[src/rtl/onoff_pkg.sv]
// Shared state encoding and default parameter values for the on/off channel sequencer.
package onoff_pkg;

    localparam int unsigned DEF_N_CH       = 4;
    localparam int unsigned DEF_SETTLE_CYC = 8;
    localparam int unsigned DEF_MAX_ON     = 3;

    typedef enum logic [0:0] {
        STATE_IDLE,
        STATE_SETTLE
    } state_e;

endpackage

[src/rtl/rr_arbiter.sv]
// Combinational round-robin picker: first eligible channel above last_grant, wrapping around.
module rr_arbiter import onoff_pkg::*; #(
    parameter int unsigned N_CH  = DEF_N_CH,
    parameter int unsigned IDX_W = $clog2(N_CH)
) (
    input  logic [N_CH-1:0]  eligible,
    input  logic [IDX_W-1:0] last_grant,
    output logic [N_CH-1:0]  winner,
    output logic             valid
);

    always_comb begin
        logic [IDX_W-1:0] idx;
        winner = '0;
        valid  = 1'b0;
        idx    = '0;
        for (int unsigned off = 1; off <= N_CH; off++) begin
            idx = IDX_W'((32'(last_grant) + off) % N_CH);
            if (!valid && eligible[idx]) begin
                winner[idx] = 1'b1;
                valid       = 1'b1;
            end
        end
    end

endmodule

[src/rtl/onoff_sequencer.sv]
// Rate-limited channel enable sequencer: one turn-on per settle window, capped concurrent ON count.
module onoff_sequencer import onoff_pkg::*; #(
    parameter int unsigned N_CH       = DEF_N_CH,
    parameter int unsigned SETTLE_CYC = DEF_SETTLE_CYC,
    parameter int unsigned MAX_ON     = DEF_MAX_ON
) (
    input  logic            CLK,
    input  logic            RST,
    input  logic [N_CH-1:0] SW_ON,
    input  logic [N_CH-1:0] SW_OFF,
    output logic [N_CH-1:0] ON,
    output logic [N_CH-1:0] GRANT,
    output logic            BUSY
);

    localparam int unsigned IDX_W = $clog2(N_CH);
    localparam int unsigned CNT_W = (SETTLE_CYC > 1) ? $clog2(SETTLE_CYC) : 1;
    localparam int unsigned ACT_W = $clog2(N_CH + 1);

    localparam logic [CNT_W-1:0] CNT_LOAD = CNT_W'(SETTLE_CYC - 1);
    localparam logic [ACT_W-1:0] MAX_ACT  = ACT_W'(MAX_ON);
    localparam logic [IDX_W-1:0] LAST_RST = IDX_W'(N_CH - 1);

    state_e            state_q, state_d;
    logic [CNT_W-1:0]  cnt_q, cnt_d;
    logic [N_CH-1:0]   on_q, on_d;
    logic [N_CH-1:0]   grant_q, grant_d;
    logic [IDX_W-1:0]  last_q, last_d;

    logic [N_CH-1:0]   eligible;
    logic [N_CH-1:0]   on_kept;
    logic [ACT_W-1:0]  active;
    logic [N_CH-1:0]   win;
    logic              win_valid;
    logic [IDX_W-1:0]  win_idx;

    // Turn-offs take effect this cycle, so the cap is judged on what survives them.
    assign on_kept  = on_q & ~SW_OFF;
    assign eligible = SW_ON & ~SW_OFF & ~on_q;

    always_comb begin
        active = '0;
        for (int i = 0; i < int'(N_CH); i++) begin
            active = active + ACT_W'(on_kept[i]);
        end
    end

    rr_arbiter #(
        .N_CH  (N_CH),
        .IDX_W (IDX_W)
    ) u_arb (
        .eligible   (eligible),
        .last_grant (last_q),
        .winner     (win),
        .valid      (win_valid)
    );

    always_comb begin
        win_idx = '0;
        for (int i = 0; i < int'(N_CH); i++) begin
            if (win[i]) begin
                win_idx = IDX_W'(i);
            end
        end
    end

    always_comb begin
        state_d = state_q;
        cnt_d   = cnt_q;
        on_d    = on_kept;
        grant_d = '0;
        last_d  = last_q;
        unique case (state_q)
            STATE_IDLE: begin
                if (win_valid && (active < MAX_ACT)) begin
                    on_d    = on_kept | win;
                    grant_d = win;
                    last_d  = win_idx;
                    cnt_d   = CNT_LOAD;
                    state_d = STATE_SETTLE;
                end
            end
            STATE_SETTLE: begin
                if (cnt_q == '0) begin
                    state_d = STATE_IDLE;
                end else begin
                    cnt_d = cnt_q - CNT_W'(1);
                end
            end
            default: begin
                state_d = STATE_IDLE;
            end
        endcase
    end

    always_ff @(posedge CLK) begin
        if (RST) begin
            state_q <= STATE_IDLE;
            cnt_q   <= '0;
            on_q    <= '0;
            grant_q <= '0;
            last_q  <= LAST_RST;
        end else begin
            state_q <= state_d;
            cnt_q   <= cnt_d;
            on_q    <= on_d;
            grant_q <= grant_d;
            last_q  <= last_d;
        end
    end

    assign ON    = on_q;
    assign GRANT = grant_q;
    assign BUSY  = (state_q == STATE_SETTLE);

endmodule

[config.mk]
export PLATFORM = ihp-sg13g2
export DESIGN_NAME = onoff_sequencer
export DESIGN_NICKNAME = d
export VERILOG_FILES = /design/src/rtl/onoff_pkg.sv /design/src/rtl/rr_arbiter.sv /design/src/rtl/onoff_sequencer.sv
export SDC_FILE = /design/constraint.sdc
export NUM_CORES = 1
export LEC_CHECK = 0
export ABC_AREA = 1
export BUFFER_PORTS_ARGS = -buffer_cell sg13g2_buf_2
export CAP_MARGIN = 20
export CORE_MARGIN = 22
export CORE_UTILIZATION = 50
export DETAILED_ROUTE_END_ITERATION = 8
export GPL_TIMING_DRIVEN = 0
export PLACE_DENSITY = 0.72
export SYNTH_ARGS = -nofsm -noshare
export SYNTH_HDL_FRONTEND = slang
export SYNTH_HIERARCHICAL = 1
export SYNTH_SLANG_ARGS = --single-unit
[constraint.sdc]
create_clock -name CLK -period 2.3 [get_ports CLK]
set_clock_uncertainty 0.15 [all_clocks]
set_input_delay 0.575 -clock CLK [delete_from_list [all_inputs] [get_ports CLK]]
set_output_delay 0.575 -clock CLK [all_outputs]
set_load 0.05 [all_outputs]
# --- Word level (Yosys, flattened, before mapping) ---
# Index checks and enable logic that the tools add are counted.
totals:
  out_inout_bits: 9
  regBits: 14
  wordCells: 85
op_classes:
  n_eq_ne: 2
  reduce_logical: 15
  magnitude_cmp: 9
  add_sub_neg: 8
  n_bitwise: 11
  n_mux: 35
ops:
  columns: ["op", "n"]
  rows:
  - ["$mux W4", 6]
  - ["$or A4 B4 Y4", 4]
  - ["$mux W1", 15]
  - ["$and A4 B4 Y4", 3]
  - ["$lt A2 B3 Y1 const B", 4]
  - ["$bmux W1 S2", 4]
  - ["$demux W1 S2", 4]
  - ["$ge A2 B1 Y1 const B", 4]
  - ["$logic_and A1 B1 Y1", 8]
  - ["$not A4 Y4", 2]
  - ["$mux W3", 2]
  - ["$pmux W3 S2", 1]
  - ["$add A2 B1 Y2 const B", 2]
  - ["$add A2 B2 Y2 const B", 2]
  - ["$mux W2", 2]
  - ["$ne A2 B2 Y1 const B", 2]
  - ["$reduce_and A2 Y1", 2]
  - ["$add A2 B1 Y3", 1]
  - ["$add A3 B1 Y3", 1]
  - ["$logic_not A1 Y1", 3]
  - ["$logic_not A3 Y1", 1]
  - ["$lt A3 B2 Y1 const B", 1]
  - ["$reduce_or A3 Y1", 1]
  - ["$sub A3 B1 Y3 const B", 1]
  - ["3 further kinds", 4]

# --- Longest topological paths before layout ---
# Gate-level depths: netlist (run 1).
depth:
  depth_word: 18
  depth_mapped: 15

# --- Hierarchy ---
# Netlist (run 1), hierarchy kept.
modules_own_cells:
  columns: ["module", "n_inst", "seq_area_each_um2", "cells_each", "area_each_um2"]
  rows:
  - ["onoff_sequencer", 1, 685.8, 86, 1282.8]
  - ["rr_arbiter", 1, 0.0, 80, 691.3]

# --- Worst setup path before layout (run 1) ---
# No wires, ideal clock.
synth_timing:
  kind: "in2reg"
  from: "input SW_ON[3]"
  to: "register on_q[0] (netlist: ON[0])"
  t_arrival_ps: 1591
  path_slack_ps: 439
  cell_stages: 14
  path_buffers: 1
  cell_sequence: "inv_1 -> nor3_1 -> inv_1 -> nand2_1 -> nand2_1 -> nand2_1 -> o21ai_1 -> buf_8 -> nand3b_1 -> nor2b_2 -> nand2_2 -> nor2b_2 -> nand3_1 -> nand2_1"
synth_between:
  elab_chain_cells: 17
synth_rtl:
  columns: ["element", "line_no", "text"]
  rows:
  - ["start: declaration", "onoff_sequencer.sv:9", "input logic [N_CH-1:0] SW_ON,"]
  - ["$and A4 B4 Y4 (*) (2 in series)", "onoff_sequencer.sv:39", "assign eligible = SW_ON & ~SW_OFF & ~on_q;"]
  - ["via eligible[3]", "onoff_sequencer.sv:30", "logic [N_CH-1:0] eligible;"]
  - ["$bmux W1 S2", "rr_arbiter.sv:19", "if (!valid && eligible[idx]) begin"]
  - ["$mux W1 (implied by the code)", "rr_arbiter.sv:19", null]
  - ["$mux W1", "rr_arbiter.sv:19", null]
  - ["$logic_not A1 Y1", "rr_arbiter.sv:19", null]
  - ["$logic_and A1 B1 Y1", "rr_arbiter.sv:19", null]
  - ["$mux W1", "rr_arbiter.sv:19", null]
  - ["[... 2 more ...]", null, null]
  - ["$mux W1", "rr_arbiter.sv:19", null]
  - ["$logic_not A1 Y1", "rr_arbiter.sv:19", null]
  - ["$logic_and A1 B1 Y1", "rr_arbiter.sv:19", null]
  - ["$mux W1 (*)", "rr_arbiter.sv:19", null]
  - ["via win_valid", "onoff_sequencer.sv:34", "logic win_valid;"]
  - ["$logic_and A1 B1 Y1 (*)", "onoff_sequencer.sv:75", "if (win_valid && (active < MAX_ACT)) begin"]
  - ["$mux W4 (*)", "onoff_sequencer.sv:75", null]
  - ["$mux W4 (*)", "onoff_sequencer.sv:73", "unique case (state_q)"]
  - ["end signal: assignment", "onoff_sequencer.sv:106", "on_q <= on_d;"]
  - ["end: declaration", "onoff_sequencer.sv:26", "logic [N_CH-1:0] on_q, on_d;"]
# Mark *: on every way through the listed nets, which the timed path passes. The rest lies on a longest branch. The select of a mux whose other input is x is not followed.
# A chain may end at the register's enable or synchronous reset.

# --- Worst setup path after layout (run 1) ---
layout_timing:
  from: "input SW_OFF[3]"
  to: "register on_q[1] (netlist: ON[1])"
layout_between:
  elab_chain_cells: 18
layout_rtl:
  columns: ["element", "line_no", "text"]
  rows:
  - ["start: declaration", "onoff_sequencer.sv:10", "input logic [N_CH-1:0] SW_OFF,"]
  - ["$not A4 Y4 (*)", "onoff_sequencer.sv:39", null]
  - ["$and A4 B4 Y4 (*) (2 in series)", "onoff_sequencer.sv:39", null]
  - ["via eligible[3]", "onoff_sequencer.sv:30", null]
  - ["$bmux W1 S2", "rr_arbiter.sv:19", null]
  - ["$mux W1 (implied by the code)", "rr_arbiter.sv:19", null]
  - ["$mux W1", "rr_arbiter.sv:19", null]
  - ["$logic_not A1 Y1", "rr_arbiter.sv:19", null]
  - ["$logic_and A1 B1 Y1", "rr_arbiter.sv:19", null]
  - ["[... 3 more ...]", null, null]
  - ["$mux W1", "rr_arbiter.sv:19", null]
  - ["$logic_not A1 Y1", "rr_arbiter.sv:19", null]
  - ["$logic_and A1 B1 Y1", "rr_arbiter.sv:19", null]
  - ["$mux W1 (*)", "rr_arbiter.sv:19", null]
  - ["via win_valid", "onoff_sequencer.sv:34", null]
  - ["$logic_and A1 B1 Y1 (*)", "onoff_sequencer.sv:75", null]
  - ["$mux W4 (*)", "onoff_sequencer.sv:75", null]
  - ["$mux W4 (*)", "onoff_sequencer.sv:73", null]
# Marked as above.

==> report_table.html, run 1 <==
<table>
<tr><th>Metric</th><th>Value</th></tr>
<tr><th colspan="2">Die</th></tr>
<tr><td>Number of top-level pins</td><td>19</td></tr>
<tr><td>Starting density of the core</td><td>52.3%</td></tr>
<tr><td>Die outline area</td><td>11,400 sq um</td></tr>
<tr><td>Horiz. Die Dim</td><td>107 um</td></tr>
<tr><td>Height of the die</td><td>107 um</td></tr>
<tr><td>Area of the core region</td><td>3770 sq um</td></tr>
<tr><td>Rows</td><td>16</td></tr>
<tr><td>Taps Inserted</td><td>0</td></tr>
<tr><th colspan="2">Placed design</th></tr>
<tr><td>RePlAce Congestion</td><td>0.496</td></tr>
<tr><td>Total placed cells including tap cells</td><td>202</td></tr>
<tr><td>Half-perimeter wire length after detailed placement</td><td>3.14 mm</td></tr>
<tr><td>IO buf count</td><td>18</td></tr>
<tr><th colspan="2">Routing</th></tr>
<tr><td>Number of nets with antenna violations after routing</td><td>0</td></tr>
<tr><td>Uppermost routed layer</td><td>Metal4</td></tr>
<tr><td># DRC</td><td>0</td></tr>
<tr><td>Length of routed Metal4 wiring</td><td>91 um</td></tr>
<tr><td>Detailed Route WL</td><td>3.78 mm</td></tr>
<tr><td>Iteration count of the initial detailed-routing pass</td><td>4</td></tr>
<tr><td>Metal2 Wirelength</td><td>2.09 mm</td></tr>
<tr><td>Vias/cell</td><td>5.42</td></tr>
<tr><td>DRT iter0 DRCs</td><td>85</td></tr>
<tr><td>Total number of vias</td><td>1,111</td></tr>
<tr><td>Detailed-routed wire length on Metal3</td><td>1.60 mm</td></tr>
<tr><td>Routed wire per std cell</td><td>18.4 um</td></tr>
<tr><th colspan="2">Power</th></tr>
<tr><td>Internal power consumption</td><td>742 uW</td></tr>
<tr><td>Sequential share of power</td><td>38.0%</td></tr>
<tr><td>Combinational Power Share</td><td>56.4%</td></tr>
<tr><td>Net switching power</td><td>555 uW</td></tr>
<tr><td>Leakage power total</td><td>0.101 uW</td></tr>
<tr><td>Clock network fraction of total power</td><td>5.6%</td></tr>
<tr><td>Pwr per Cell Area</td><td>560 nW/um^2</td></tr>
<tr><td>Max VDD drop</td><td>0.00769 V</td></tr>
<tr><td>Net switching fraction of the power</td><td>42.8%</td></tr>
<tr><th colspan="2">Yosys</th></tr>
<tr><td>Portion of synthesized cell area occupied by the leading cell type</td><td>34.7%</td></tr>
<tr><td>Synthesized area divided by synthesized cell count</td><td>11.9 sq um</td></tr>
<tr><td>Number of library cell types mapped by synthesis</td><td>23</td></tr>
<tr><td>Commonest cells in the netlist</td><td>sg13g2_nand2_1, sg13g2_inv_1, sg13g2_nand3_1</td></tr>
<tr><td>Prevailing post-synth register cell</td><td>sg13g2_dfrbpq_1</td></tr>
<tr><td>Ys Warns</td><td>4</td></tr>
<tr><td>Mapped Area</td><td>1970 sq um</td></tr>
<tr><td>Sequential fraction of the synthesis area</td><td>34.7%</td></tr>
<tr><td>Cells after Synth</td><td>166</td></tr>
<tr><td>Flops &amp; latches, synth</td><td>14</td></tr>
<tr><td>Most common cell in the netlist</td><td>sg13g2_nand2_1</td></tr>
<tr><td>Leading area contributor after synthesis</td><td>sg13g2_dfrbpq_1</td></tr>
<tr><td>Largest cells by area after synthesis</td><td>sg13g2_dfrbpq_1, sg13g2_nand2_1, sg13g2_nand3_1, sg13g2_nand2_2, sg13g2_inv_1</td></tr>
<tr><th colspan="2">Final layout</th></tr>
<tr><td>N_diodes</td><td>0</td></tr>
<tr><td>Filler Cell Count</td><td>213</td></tr>
<tr><td>Final Instance Count excl. Fillers</td><td>205</td></tr>
<tr><td>Post-layout nets</td><td>217</td></tr>
<tr><td>Synth-to-Final Area Change</td><td>17.4%</td></tr>
<tr><td>Proportion of layout cells with a drive suffix above 1</td><td>22.4%</td></tr>
<tr><th colspan="2">Clocking</th></tr>
<tr><td>CTS Buffer Depth</td><td>2</td></tr>
<tr><td>Sink Count</td><td>14</td></tr>
<tr><td>Number of CTS-inserted buffers</td><td>3</td></tr>
<tr><td>Clock Pin Slew Worst Setup and Hold Paths</td><td>70 ps</td></tr>
<tr><td>CTS hold repair buffers</td><td>0</td></tr>
<tr><td>Root Buffer Master</td><td>sg13g2_buf_2</td></tr>
<tr><td>Clock tree from TritonCTS</td><td>built</td></tr>
<tr><td>CTS H-tree lvls</td><td>1</td></tr>
<tr><td>Clock insertion delay at the later pin of the skew report</td><td>170 ps</td></tr>
<tr><th colspan="2">Global routing</th></tr>
<tr><td>Grt ovf</td><td>0</td></tr>
<tr><td>Wire length of the first global-routing pass</td><td>6.24 mm</td></tr>
<tr><td>Total routing resource utilization after global routing</td><td>4.93%</td></tr>
<tr><td>Vias in the first global route</td><td>1,091</td></tr>
<tr><td>Maximum number of pins on one net before global-route repair</td><td>9</td></tr>
<tr><td>Number of antenna violations at the first check in global routing</td><td>0</td></tr>
<tr><th colspan="2">Timing</th></tr>
<tr><td>Final worst-path cycle share</td><td>93.1%</td></tr>
<tr><td>Sum of negative setup slack</td><td>0 ps</td></tr>
<tr><td>Actual slew at the worst max-slew pin</td><td>199 ps</td></tr>
<tr><td>Maximum clock frequency</td><td>467 MHz</td></tr>
<tr><td>Worst slew margin relative to its limit</td><td>92.0%</td></tr>
<tr><td>Shortest period the worst path allows</td><td>2140 ps</td></tr>
<tr><td>Hold violation total from the final report</td><td>0</td></tr>
<tr><td>Total count of max-transition violations in the final report</td><td>0</td></tr>
<tr><td>Hold slack</td><td>188 ps</td></tr>
<tr><td>Max-fanout violation count</td><td>0</td></tr>
<tr><td>Setup repair after global routing missed its margin</td><td>false</td></tr>
<tr><td>Number of setup violations in the final report</td><td>0</td></tr>
<tr><th colspan="2">Worst setup path</th></tr>
<tr><td>Arrival @ worst endpoint</td><td>2050 ps</td></tr>
<tr><td>Family with the most delay on the worst path</td><td>simple AND/OR/NAND/NOR gates</td></tr>
<tr><td>Critical-path maximum fanout</td><td>8</td></tr>
<tr><td>Number of cells traversed by the worst register-to-register path</td><td>14</td></tr>
<tr><td>Crit path buffers/inverters</td><td>5</td></tr>
<tr><td>CP Capture Type</td><td>register</td></tr>
<tr><td>Critical path's most frequent cell</td><td>sg13g2_nand2_1</td></tr>
<tr><td>Critical Path, Cell by Cell</td><td>buf_2, nor3_2, inv_1, nand2_1, nand2_1, nand2_1, o21ai_1, buf_8, buf_1, nand3b_1, nor2b_2, nand2_2, nor2b_2, buf_1, nand3_1, nand2_1</td></tr>
<tr><td>Max incr delay on CP</td><td>190 ps</td></tr>
<tr><td>Category of the worst setup path launch point</td><td>input port</td></tr>
<tr><td>Required time of the worst setup path</td><td>2210 ps</td></tr>
<tr><td>CP Class</td><td>in -&gt; reg</td></tr>
<tr><td>Cell at the slowest stage of the critical path</td><td>sg13g2_nor3_2</td></tr>
<tr><td>Number of logic stages on the critical path including buffering</td><td>16</td></tr>
<tr><th colspan="2">Hold path</th></tr>
<tr><td>Type of the most critical hold path</td><td>reg -&gt; reg</td></tr>
<tr><td>Depth of the worst hold-timing path</td><td>2</td></tr>
<tr><th colspan="2">Flow run</th></tr>
<tr><td>Number of max-cap violations</td><td>0</td></tr>
<tr><th colspan="2">Run status</th></tr>
<tr><td>Outcome</td><td>complete, no violations</td></tr>
</table>
==> area by class of cell <==
cell class | count | area [sq um] | share of cell area (%)
sequential | 14 | 686 | 29.6
buffer | 3 | 76.2 | 3.29
multi-input combinational | 121 | 1060 | 45.8
tie | 14 | 102 | 4.39
clock buffer | 3 | 27.2 | 1.17
inverter | 27 | 165 | 7.13
timing repair buffer | 23 | 200 | 8.61
==> flip-flops by register name (all words and copies together) (netlist names) <==
| register | count |
|---|---|
| GRANT | 4 |
| last_q | 2 |
| ON | 4 |
| cnt_q | 3 |
| BUSY | 1 |
==> logic make-up (layout without fill, tap and decap cells) <==
logic type / Yosys count / after routing / share of synthesized area, %
buffers and inverters: 30 / 56 / 12.2
multiplexers: 1 / 1 / 0.919
flip-flops: 14 / 14 / 34.7
other: 1 / 14 / 0.368
AND/OR/NAND/NOR: 109 / 109 / 46.4
XOR/XNOR: 1 / 1 / 0.735
AO/OA/AOI/OAI: 10 / 10 / 4.60
==> metal layers <==
layer | global-route usage (%) | up-vias
Metal1 | - | 592
Metal2 | 12.9 | 492
Metal3 | 7.51 | 27
Metal4 | 0 | 0
Metal5 | 0 | -
==> metrics by stage <==
step | setup WS [ps] | utilization, % | total power (uW) | instance area, sq um
2_1_floorplan | 439 | - | 1040 | 2070
3_3_place_gp | 112 | 59.1 | 1170 | 2230
3_5_place_dp | -128 | 60.1 | 1220 | 2270
4_1_cts | 53.0 | 60.8 | 1290 | 2300
5_1_grt | 36.8 | 61.4 | 1390 | 2320
6_report | 159 | 61.4 | 1300 | 2320
==> timing repair <==
item	in CTS	in global routing
setup buffers	0	0
resized for setup	0	3
endpoints found under the setup margin	0	11
endpoints found under the hold margin	0	0
==> path summary, 6_finish.rpt <==
path	end	startpoint	slack, ps
worst max-delay path	ON[1]	SW_OFF[3]	160
worst min-delay path	cnt_q[2]	cnt_q[2]	190
worst max register to register	cnt_q[0]	last_q[0]	230
worst min register to register	cnt_q[2]	cnt_q[2]	190
==> power by group through the flow <==
stage | Clock [uW] | Sequential, uW | Combinational (uW)
final | 72.7 | 494 | 731
after global placement | 0 | 504 | 668
after CTS | 74.8 | 491 | 722
after detailed placement | 0 | 499 | 718
after floorplan | 0 | 576 | 465
after global routing | 82.3 | 500 | 806
==> worst reg2reg max path, delay by kind of cell (launching register included) <==
kind	cells	stage delay, ps
buffers and inverters	5	660
and+or+nand+nor	7	590
DFF	1	280
xor gates and xnor gates	1	200
AOI/OAI and AO/OA	1	70
==> cell usage in the layout (no fill, tap or decap) <==
master           count
sg13g2_buf_8         1
sg13g2_tiehi        14
sg13g2_nand3b_1      1
sg13g2_buf_16        1
sg13g2_buf_1         6
sg13g2_nor2_1       11
sg13g2_nor3_1        7
sg13g2_mux2_1        1
sg13g2_o21ai_1       4
sg13g2_nand2_2      11
sg13g2_nor2b_2       2
sg13g2_nor2_2        1
sg13g2_inv_2         4
sg13g2_inv_4         2
sg13g2_nand2b_1      1
sg13g2_nor3_2        3
sg13g2_a21oi_1       6
sg13g2_nand3_1      15
sg13g2_inv_1        21
sg13g2_dfrbpq_1     14
sg13g2_xnor2_1       1
sg13g2_nand4_1       4
sg13g2_nand2_1      51
sg13g2_buf_2        21
sg13g2_nor2b_1       2
No activity file was read; power rests on OpenSTA's default activity.
==> run 2: changes to the inputs <==
- CELL_PAD_IN_SITES_DETAIL_PLACEMENT: not set -> 1
- CELL_PAD_IN_SITES_GLOBAL_PLACEMENT: not set -> 2
- CORE_MARGIN: 22 -> not set
- CORE_UTILIZATION: 50 -> 31
- PLACE_DENSITY: 0.72 -> not set
- PLACE_DENSITY_LB_ADDON: not set -> 0.1
- clock period: 2.3 -> 1.75 ns (I/O delays scaled with it)
==> run 2 against run 1 <==
Net effect:
- the flow now finishes with violations (setup timing)
- non-clock buffer count increased by 28
- via count increased by 6.1%
- critical path depth decreased by 2
- highest routed layer unchanged
- routed wire length increased by 27%
- clock power increased by 77%
- power increased by 57%
- combinational power increased by 72%
- register-to-register slack got worse by 210 ps
- global-route usage increased by 0.33 points
- flip-flop and latch count unchanged
- worst hold slack got worse by 6.5 ps
- critical endpoint is now cnt_q[0]
==> report_table.html, run 2 (synthesized netlist as in run 1, its figures left out) <==
<table>
<tr><th>Metric</th><th>Value</th></tr>
<tr><th colspan="2">Power</th></tr>
<tr><td>Pwr per Cell Area</td><td>740 nW/um^2 (+32%)</td></tr>
<tr><td>Max VDD drop</td><td>0.00509 V (-34%)</td></tr>
<tr><td>Sequential share of power</td><td>32.0% (-6.0 points)</td></tr>
<tr><td>Net switching power</td><td>863 uW (+56%)</td></tr>
<tr><td>Leakage power total</td><td>0.191 uW (+89%)</td></tr>
<tr><td>Internal power consumption</td><td>1170 uW (+58%)</td></tr>
<tr><td>Combinational Power Share</td><td>61.6% (+5.2 points)</td></tr>
<tr><td>Clock network fraction of total power</td><td>6.3% (+0.7 points)</td></tr>
<tr><td>Net switching fraction of the power</td><td>42.4% (-0.42 points)</td></tr>
<tr><th colspan="2">Final layout</th></tr>
<tr><td>Synth-to-Final Area Change</td><td>39.5%</td></tr>
<tr><td>Most common cell after layout, fill and taps aside</td><td>sg13g2_nand2_1</td></tr>
<tr><td>N_diodes</td><td>0 (unchanged)</td></tr>
<tr><td>Proportion of layout cells with a drive suffix above 1</td><td>35.2% (+13 points)</td></tr>
<tr><td>Most frequent cells in the layout</td><td>sg13g2_nand2_1, sg13g2_buf_1, sg13g2_nand2_2</td></tr>
<tr><td>Final Instance Area</td><td>2750 sq um (+19%)</td></tr>
<tr><td>Post-layout nets</td><td>245 (+13%)</td></tr>
<tr><th colspan="2">Worst setup path</th></tr>
<tr><td>CP Class</td><td>in -&gt; reg</td></tr>
<tr><td>Worst r2r src</td><td>last_q[0]</td></tr>
<tr><td>Cell at the slowest stage of the critical path</td><td>sg13g2_nor3_2</td></tr>
<tr><td>Required time of the worst setup path</td><td>1650 ps (-560 ps)</td></tr>
<tr><td>Critical-path maximum fanout</td><td>7 (-1)</td></tr>
<tr><td>Startpoint of the worst setup timing path</td><td>SW_OFF[1]</td></tr>
<tr><td>CP Capture Type</td><td>register</td></tr>
<tr><td>Max incr delay on CP</td><td>150 ps (-40 ps)</td></tr>
<tr><td>Category of the worst setup path launch point</td><td>input port</td></tr>
<tr><td>Arrival @ worst endpoint</td><td>1660 ps (-390 ps)</td></tr>
<tr><td>Critical Path, Cell by Cell</td><td>buf_16, nor3_2, inv_2, o21ai_1, o21ai_1, buf_4, nand3b_1, nor2b_2, nand2_2, nor2b_2, buf_8, buf_1, nor3_1, nor2b_1</td></tr>
<tr><th colspan="2">Clocking</th></tr>
<tr><td>Clock Pin Slew Worst Setup and Hold Paths</td><td>50 ps (-20 ps)</td></tr>
<tr><td>CTS hold repair buffers</td><td>0 (unchanged)</td></tr>
<tr><td>CTS H-tree lvls</td><td>1 (unchanged)</td></tr>
<tr><td>CTS Buffer Depth</td><td>2 (unchanged)</td></tr>
<tr><td>Clock insertion delay at the later pin of the skew report</td><td>170 ps (about the same)</td></tr>
<tr><td>Root Buffer Master</td><td>sg13g2_buf_4</td></tr>
<tr><td>Number of CTS-inserted buffers</td><td>3 (unchanged)</td></tr>
<tr><td>Sink Count</td><td>14 (unchanged)</td></tr>
<tr><td>Clock tree from TritonCTS</td><td>built</td></tr>
<tr><th colspan="2">Die</th></tr>
<tr><td>Area of the core region</td><td>5990 sq um (+59%)</td></tr>
<tr><td>Height of the die</td><td>115 um (+7.5%)</td></tr>
<tr><td>Number of top-level pins</td><td>19 (unchanged)</td></tr>
<tr><td>Die outline area</td><td>13,200 sq um (+15%)</td></tr>
<tr><td>Horiz. Die Dim</td><td>115 um (+7.5%)</td></tr>
<tr><td>Taps Inserted</td><td>0 (unchanged)</td></tr>
<tr><td>Rows</td><td>20 (+4)</td></tr>
<tr><td>Starting density of the core</td><td>33.0% (-19 points)</td></tr>
<tr><th colspan="2">Routing</th></tr>
<tr><td>Routed wire per std cell</td><td>20.6 um (+12%)</td></tr>
<tr><td>Vias/cell</td><td>5.06 (-6.6%)</td></tr>
<tr><td># DRC</td><td>0 (unchanged)</td></tr>
<tr><td>Total number of vias</td><td>1,179 (+6.1%)</td></tr>
<tr><td>DRT iter0 DRCs</td><td>33 (-61%)</td></tr>
<tr><td>Metal2 Wirelength</td><td>3.05 mm (+46%)</td></tr>
<tr><td>Length of routed Metal4 wiring</td><td>30 um (-67%)</td></tr>
<tr><td>Detailed Route WL</td><td>4.80 mm (+27%)</td></tr>
<tr><td>Number of nets with antenna violations after routing</td><td>0 (unchanged)</td></tr>
<tr><td>Iteration count of the initial detailed-routing pass</td><td>4 (unchanged)</td></tr>
<tr><td>Detailed-routed wire length on Metal3</td><td>1.72 mm (+7.7%)</td></tr>
<tr><th colspan="2">Timing</th></tr>
<tr><td>Actual slew at the worst max-slew pin</td><td>173 ps (-26.6 ps)</td></tr>
<tr><td>Hold slack</td><td>182 ps (-6.48 ps)</td></tr>
<tr><td>Setup repair after global routing missed its margin</td><td>true</td></tr>
<tr><td>Worst slew margin relative to its limit</td><td>93.1% (+1.1 points)</td></tr>
<tr><td>Number of setup violations in the final report</td><td>1 (+1)</td></tr>
<tr><td>Final worst-path cycle share</td><td>100%</td></tr>
<tr><td>Hold violation total from the final report</td><td>0 (unchanged)</td></tr>
<tr><td>Max-fanout violation count</td><td>0 (unchanged)</td></tr>
<tr><td>Maximum clock frequency</td><td>570 MHz</td></tr>
<tr><td>Shortest period the worst path allows</td><td>1760 ps</td></tr>
<tr><td>Min setup slack post-route</td><td>-5.09 ps (-164 ps)</td></tr>
<tr><td>Total count of max-transition violations in the final report</td><td>0 (unchanged)</td></tr>
<tr><th colspan="2">Global routing</th></tr>
<tr><td>Total routing resource utilization after global routing</td><td>5.26% (+0.33 points)</td></tr>
<tr><td>Number of antenna violations at the first check in global routing</td><td>0 (unchanged)</td></tr>
<tr><td>Vias in the first global route</td><td>1,242 (+14%)</td></tr>
<tr><td>Maximum number of pins on one net before global-route repair</td><td>9 (unchanged)</td></tr>
<tr><td>Wire length of the first global-routing pass</td><td>7.61 mm (+22%)</td></tr>
<tr><td>Grt ovf</td><td>0 (unchanged)</td></tr>
<tr><th colspan="2">Hold path</th></tr>
<tr><td>Type of the most critical hold path</td><td>reg -&gt; reg</td></tr>
<tr><td>Startpoint of the most critical hold path</td><td>cnt_q[2]</td></tr>
<tr><th colspan="2">Run status</th></tr>
<tr><td>Violated checks</td><td>setup timing</td></tr>
<tr><td>Outcome</td><td>finished with violations</td></tr>
<tr><th colspan="2">Flow run</th></tr>
<tr><td>Number of max-cap violations</td><td>0 (unchanged)</td></tr>
<tr><th colspan="2">Placed design</th></tr>
<tr><td>Half-perimeter wire length after detailed placement</td><td>3.62 mm (+15%)</td></tr>
<tr><td>RePlAce Congestion</td><td>0.459 (-7.4%)</td></tr>
<tr><td>IO buf count</td><td>18 (unchanged)</td></tr>
<tr><td>Placed instance area</td><td>2270 sq um (unchanged)</td></tr>
</table>
[run 2: cell types whose count changed in the layout (fill, tap and decap cells not counted), moves of 2 or more]
cell	delta
sg13g2_buf_4	+5
sg13g2_buf_1	+22
sg13g2_nor3_2	+3
sg13g2_nor2_1	-3
sg13g2_nand2_2	+16
sg13g2_inv_2	+3
sg13g2_a21oi_1	-2
sg13g2_a21oi_2	+2
sg13g2_nor3_1	-3
sg13g2_nor2_2	+3
sg13g2_nand2_1	-16
sg13g2_inv_1	-4
sg13g2_buf_16	+2
[run 2: repair_timing]
item,CTS,global route
setup buffers,23,9
endpoints found under the setup margin,14,14
gates resized for setup,28,23
pin swaps,16,16
[run 2: routing by layer]
| layer | up-vias | global-route usage, % | part of all wire, % |
|---|---|---|---|
| Metal1 | 651 | - | - |
| Metal5 | - | 0 | 0 |
| Metal2 | 520 | 15.2 | 64 |
| Metal4 | 0 | 0 | 0.62 |
| Metal3 | 8 | 6.86 | 36 |
[run 2: power by group through the flow]
| stage | Sequential, uW | Clock, uW | Combinational, uW |
|---|---|---|---|
| 6_report | 653 | 129 | 1260 |
| 5_1_grt | 662 | 149 | 1380 |
| 4_1_cts | 655 | 139 | 1130 |
| 3_5_place_dp | 657 | 0 | 969 |
| 3_3_place_gp | 665 | 0 | 908 |
| 2_1_floorplan | 756 | 0 | 610 |
[run 2: worst max-delay path, delay by kind of cell]
family	cells	cell delay, ps
compound gates	2	260
buf+inv	5	410
simple gates	7	570
[run 2: final timing paths]
kind / end / slack [ps] / depth (start not counted)
max reg2reg: cnt_q[0] / 20 / 14
min: cnt_q[2] / 180 / 2
max: cnt_q[0] / -5 / 14
min reg2reg: cnt_q[2] / 180 / 2
[run 2: final cells by class]
class,count,area [sq um]
plain buffers,2,52.6
clock buffers,3,43.5
fillers,476,3230
inverters,27,183
multi-input cells,121,1160
flip-flops and latches,14,688
tie cells,14,102
repair buffers,52,521
[run 2: per-stage QoR]
stage / power (uW) / setup TNS, ps / std cells / setup WS, ps / utilization (%)
floorplan: 1370 / 0 / 179 / 27.0 / -
global placement: 1570 / -4140 / 197 / -339 / 37.3
detailed placement: 1630 / -7750 / 202 / -644 / 37.9
CTS: 1920 / -0.158 / 226 / -0.158 / 43.3
global route: 2200 / -1510 / 233 / -135 / 46.0
finish: 2040 / -5.09 / 233 / -5.09 / 46.0
==> run 3: changes to the inputs <==
- CORE_UTILIZATION: 31 -> 35
- CTS_BUF_LIST: not set -> sg13g2_buf_8
- clock period: 1.75 -> 1.8 ns (I/O delays scaled with it)
==> run 3 against run 2 <==
Net effect:
- the flow still finishes with violations (setup timing)
- via count rose by 4.9%
- worst hold slack lost 16 ps
- clock-buffer cell count unchanged
- power grew 3.1%
- cell count increased by 3.0%
- register-to-register slack improved by 50 ps
- combinational power is essentially flat
- clock power is 50% higher
- first-iteration DRC count rose to 3.3 times the previous value
==> report_table.html, run 3 (synthesized netlist as in run 1, its figures left out) <==
<table>
<tr><th>Metric</th><th>Value</th></tr>
<tr><th colspan="2">Routing</th></tr>
<tr><td>Detailed Route WL</td><td>5.01 mm (+4.2%)</td></tr>
<tr><td>Number of nets with antenna violations after routing</td><td>0 (unchanged)</td></tr>
<tr><td>DRT iter0 DRCs</td><td>110 (+230%)</td></tr>
<tr><td>Iteration count of the initial detailed-routing pass</td><td>4 (unchanged)</td></tr>
<tr><td>Routed wire per std cell</td><td>20.9 um (+1.1%)</td></tr>
<tr><td>Total number of vias</td><td>1,237 (+4.9%)</td></tr>
<tr><td># DRC</td><td>0 (unchanged)</td></tr>
<tr><td>Vias/cell</td><td>5.15 (+1.9%)</td></tr>
<tr><th colspan="2">Worst setup path</th></tr>
<tr><td>Max incr delay on CP</td><td>180 ps (+30 ps)</td></tr>
<tr><td>Endpoint of the most critical register-to-register path</td><td>cnt_q[1]</td></tr>
<tr><td>Category of the worst setup path launch point</td><td>input port</td></tr>
<tr><td>Critical Path, Cell by Cell</td><td>buf_16, nor3_2, buf_1, nand2_1, nand2_1, nand2_1, nand2_2, nor2_2, nand3b_1, nor2b_2, nand2_2, nor2b_2, buf_8, nand3_1, nand2_1</td></tr>
<tr><td>Critical path's most frequent cell</td><td>sg13g2_nand2_1</td></tr>
<tr><td>Endpoint of the worst setup timing path</td><td>ON[3]</td></tr>
<tr><td>Critical-path maximum fanout</td><td>7 (unchanged)</td></tr>
<tr><td>Cell at the slowest stage of the critical path</td><td>sg13g2_nor3_2</td></tr>
<tr><td>Required time of the worst setup path</td><td>1660 ps (about the same)</td></tr>
<tr><td>CP Class</td><td>in -&gt; reg</td></tr>
<tr><td>Startpoint of the worst setup timing path</td><td>SW_OFF[3]</td></tr>
<tr><td>Worst r2r src</td><td>last_q[0]</td></tr>
<tr><td>CP Capture Type</td><td>register</td></tr>
<tr><td>Arrival @ worst endpoint</td><td>1660 ps (about the same)</td></tr>
<tr><td>Number of cells traversed by the worst register-to-register path</td><td>15 (+1)</td></tr>
<tr><td>Register-to-register setup slack</td><td>70 ps (+50 ps)</td></tr>
<tr><th colspan="2">Clocking</th></tr>
<tr><td>Clock insertion delay at the later pin of the skew report</td><td>130 ps (-40 ps)</td></tr>
<tr><td>CTS H-tree lvls</td><td>1 (unchanged)</td></tr>
<tr><td>Root Buffer Master</td><td>sg13g2_buf_8</td></tr>
<tr><td>Number of CTS-inserted buffers</td><td>3 (unchanged)</td></tr>
<tr><td>CTS Buffer Depth</td><td>2 (unchanged)</td></tr>
<tr><td>Clock Pin Slew Worst Setup and Hold Paths</td><td>30 ps (-20 ps)</td></tr>
<tr><td>Clock tree from TritonCTS</td><td>built</td></tr>
<tr><td>Sink Count</td><td>14 (unchanged)</td></tr>
<tr><th colspan="2">Hold path</th></tr>
<tr><td>Startpoint of the most critical hold path</td><td>cnt_q[2]</td></tr>
<tr><td>Depth of the worst hold-timing path</td><td>2 (unchanged)</td></tr>
<tr><td>Type of the most critical hold path</td><td>reg -&gt; reg</td></tr>
<tr><th colspan="2">Power</th></tr>
<tr><td>Max VDD drop</td><td>0.00873 V (+72%)</td></tr>
<tr><td>Total power</td><td>2100 uW (+3.1%)</td></tr>
<tr><td>Pwr per Cell Area</td><td>724 nW/um^2 (-2.1%)</td></tr>
<tr><td>Leakage power total</td><td>0.144 uW (-25%)</td></tr>
<tr><th colspan="2">Die</th></tr>
<tr><td>Starting density of the core</td><td>36.9% (+4.0 points)</td></tr>
<tr><td>Area of the core region</td><td>5340 sq um (-11%)</td></tr>
<tr><td>Taps Inserted</td><td>0 (unchanged)</td></tr>
<tr><td>Die outline area</td><td>12,100 sq um (-8.0%)</td></tr>
<tr><td>Height of the die</td><td>110 um (-4.1%)</td></tr>
<tr><td>Rows</td><td>19 (-5.0%)</td></tr>
<tr><td>Number of top-level pins</td><td>19 (unchanged)</td></tr>
<tr><td>Horiz. Die Dim</td><td>110 um (-4.1%)</td></tr>
<tr><th colspan="2">Timing</th></tr>
<tr><td>Setup repair after global routing missed its margin</td><td>true</td></tr>
<tr><td>Hold violation total from the final report</td><td>0 (unchanged)</td></tr>
<tr><td>Final worst-path cycle share</td><td>100%</td></tr>
<tr><td>Sum of negative setup slack</td><td>-13.8 ps (-8.68 ps)</td></tr>
<tr><td>Actual slew at the worst max-slew pin</td><td>188 ps (+15.3 ps)</td></tr>
<tr><td>Maximum clock frequency</td><td>553 MHz</td></tr>
<tr><td>Min setup slack post-route</td><td>-7.57 ps (-2.48 ps)</td></tr>
<tr><td>Number of setup violations in the final report</td><td>3 (+2)</td></tr>
<tr><td>Total count of max-transition violations in the final report</td><td>0 (unchanged)</td></tr>
<tr><td>Worst slew margin relative to its limit</td><td>92.5% (-0.61 points)</td></tr>
<tr><td>Max-fanout violation count</td><td>0 (unchanged)</td></tr>
<tr><td>Shortest period the worst path allows</td><td>1810 ps</td></tr>
<tr><th colspan="2">Global routing</th></tr>
<tr><td>Wire length of the first global-routing pass</td><td>7.88 mm (+3.5%)</td></tr>
<tr><td>Maximum number of pins on one net before global-route repair</td><td>9 (unchanged)</td></tr>
<tr><td>Vias in the first global route</td><td>1,268 (+2.1%)</td></tr>
<tr><td>Number of antenna violations at the first check in global routing</td><td>0 (unchanged)</td></tr>
<tr><td>Grt ovf</td><td>0 (unchanged)</td></tr>
<tr><td>Total routing resource utilization after global routing</td><td>5.66% (+0.40 points)</td></tr>
<tr><th colspan="2">Final layout</th></tr>
<tr><td>Sequential cell area</td><td>688 sq um (unchanged)</td></tr>
<tr><td>Filler Cell Count</td><td>406 (-15%)</td></tr>
<tr><td>Most frequent cells in the layout</td><td>sg13g2_nand2_1, sg13g2_buf_1, sg13g2_nand2_2</td></tr>
<tr><td>Proportion of layout cells with a drive suffix above 1</td><td>33.8% (-1.4 points)</td></tr>
<tr><td>N_diodes</td><td>0 (unchanged)</td></tr>
<tr><td>Post-layout nets</td><td>252 (+2.9%)</td></tr>
<tr><td>Multi-input logic area</td><td>1150 sq um (-0.93%)</td></tr>
<tr><td>Most common cell after layout, fill and taps aside</td><td>sg13g2_nand2_1</td></tr>
<tr><td>Synth-to-Final Area Change</td><td>47.0%</td></tr>
<tr><td>Final Instance Area</td><td>2900 sq um (+5.3%)</td></tr>
<tr><td>Final Instance Count excl. Fillers</td><td>240 (+3.0%)</td></tr>
<tr><th colspan="2">Run status</th></tr>
<tr><td>Outcome</td><td>finished with violations</td></tr>
<tr><td>Violated checks</td><td>setup timing</td></tr>
<tr><th colspan="2">Placed design</th></tr>
<tr><td>Total placed cells including tap cells</td><td>202 (unchanged)</td></tr>
<tr><td>Half-perimeter wire length after detailed placement</td><td>3.50 mm (-3.3%)</td></tr>
<tr><td>Placed instance area</td><td>2270 sq um (unchanged)</td></tr>
<tr><td>RePlAce Congestion</td><td>0.467 (+1.6%)</td></tr>
<tr><td>IO buf count</td><td>18 (unchanged)</td></tr>
<tr><th colspan="2">Flow run</th></tr>
<tr><td>Number of max-cap violations</td><td>0 (unchanged)</td></tr>
</table>
==> run 3: metrics by stage <==
step,hold slack [ps],worst slack (ps),util (%)
2_1_floorplan,138,64.5,-
3_3_place_gp,156,-323,41.8
3_5_place_dp,163,-563,42.4
4_1_cts,171,-1.48,50.3
5_1_grt,195,-135,54.3
6_report,166,-7.57,54.3
==> run 3: how the worst min path moves through the flow <==
| stage | slack [ps] | to |
|---|---|---|
| after floorplan | 140 | cnt_q[2] |
| after global placement | 160 | cnt_q[2] |
| after detailed placement | 160 | cnt_q[2] |
| after CTS | 170 | cnt_q[2] |
| after global routing | 200 | cnt_q[2] |
| final | 170 | cnt_q[2] |
==> run 3: final cells by class <==
class,count,share of cell area [%]
Timing Repair Buffer,59,22.5
Multi-Input combinational cell,121,39.8
Clock buffer,3,2.44
Buffer,2,1.81
Sequential cell,14,23.7
Inverter,27,6.32
Tie cell,14,3.50
==> run 3: report_power, final <==
group	switching, uW	internal, uW	total, uW
combinational	729	541	1270
sequential	60.7	578	639
clock	69.6	123	193
==> run 3: what timing repair did <==
item | 4_1_cts | 5_1_grt
hold buffers | 0 | 0
pin swaps | 11 | 16
endpoints found under the setup margin | 14 | 14
setup buffers | 27 | 9
gates resized for setup | 32 | 21
==> run 3: critical path, delay by kind of cell <==
family | cells | cell delay, ps
buffers and inverters | 3 | 270
and+or+nand+nor | 12 | 940
==> run 3: metal layers <==
layer | track usage [%] | share of wire [%] | wire [um] | up-vias
Metal4 | 0 | 1.9 | 94 | 0
Metal2 | 15.7 | 59 | 2970 | 552
Metal1 | - | - | - | 664
Metal5 | 0 | 0 | 0 | -
Metal3 | 7.96 | 39 | 1940 | 21
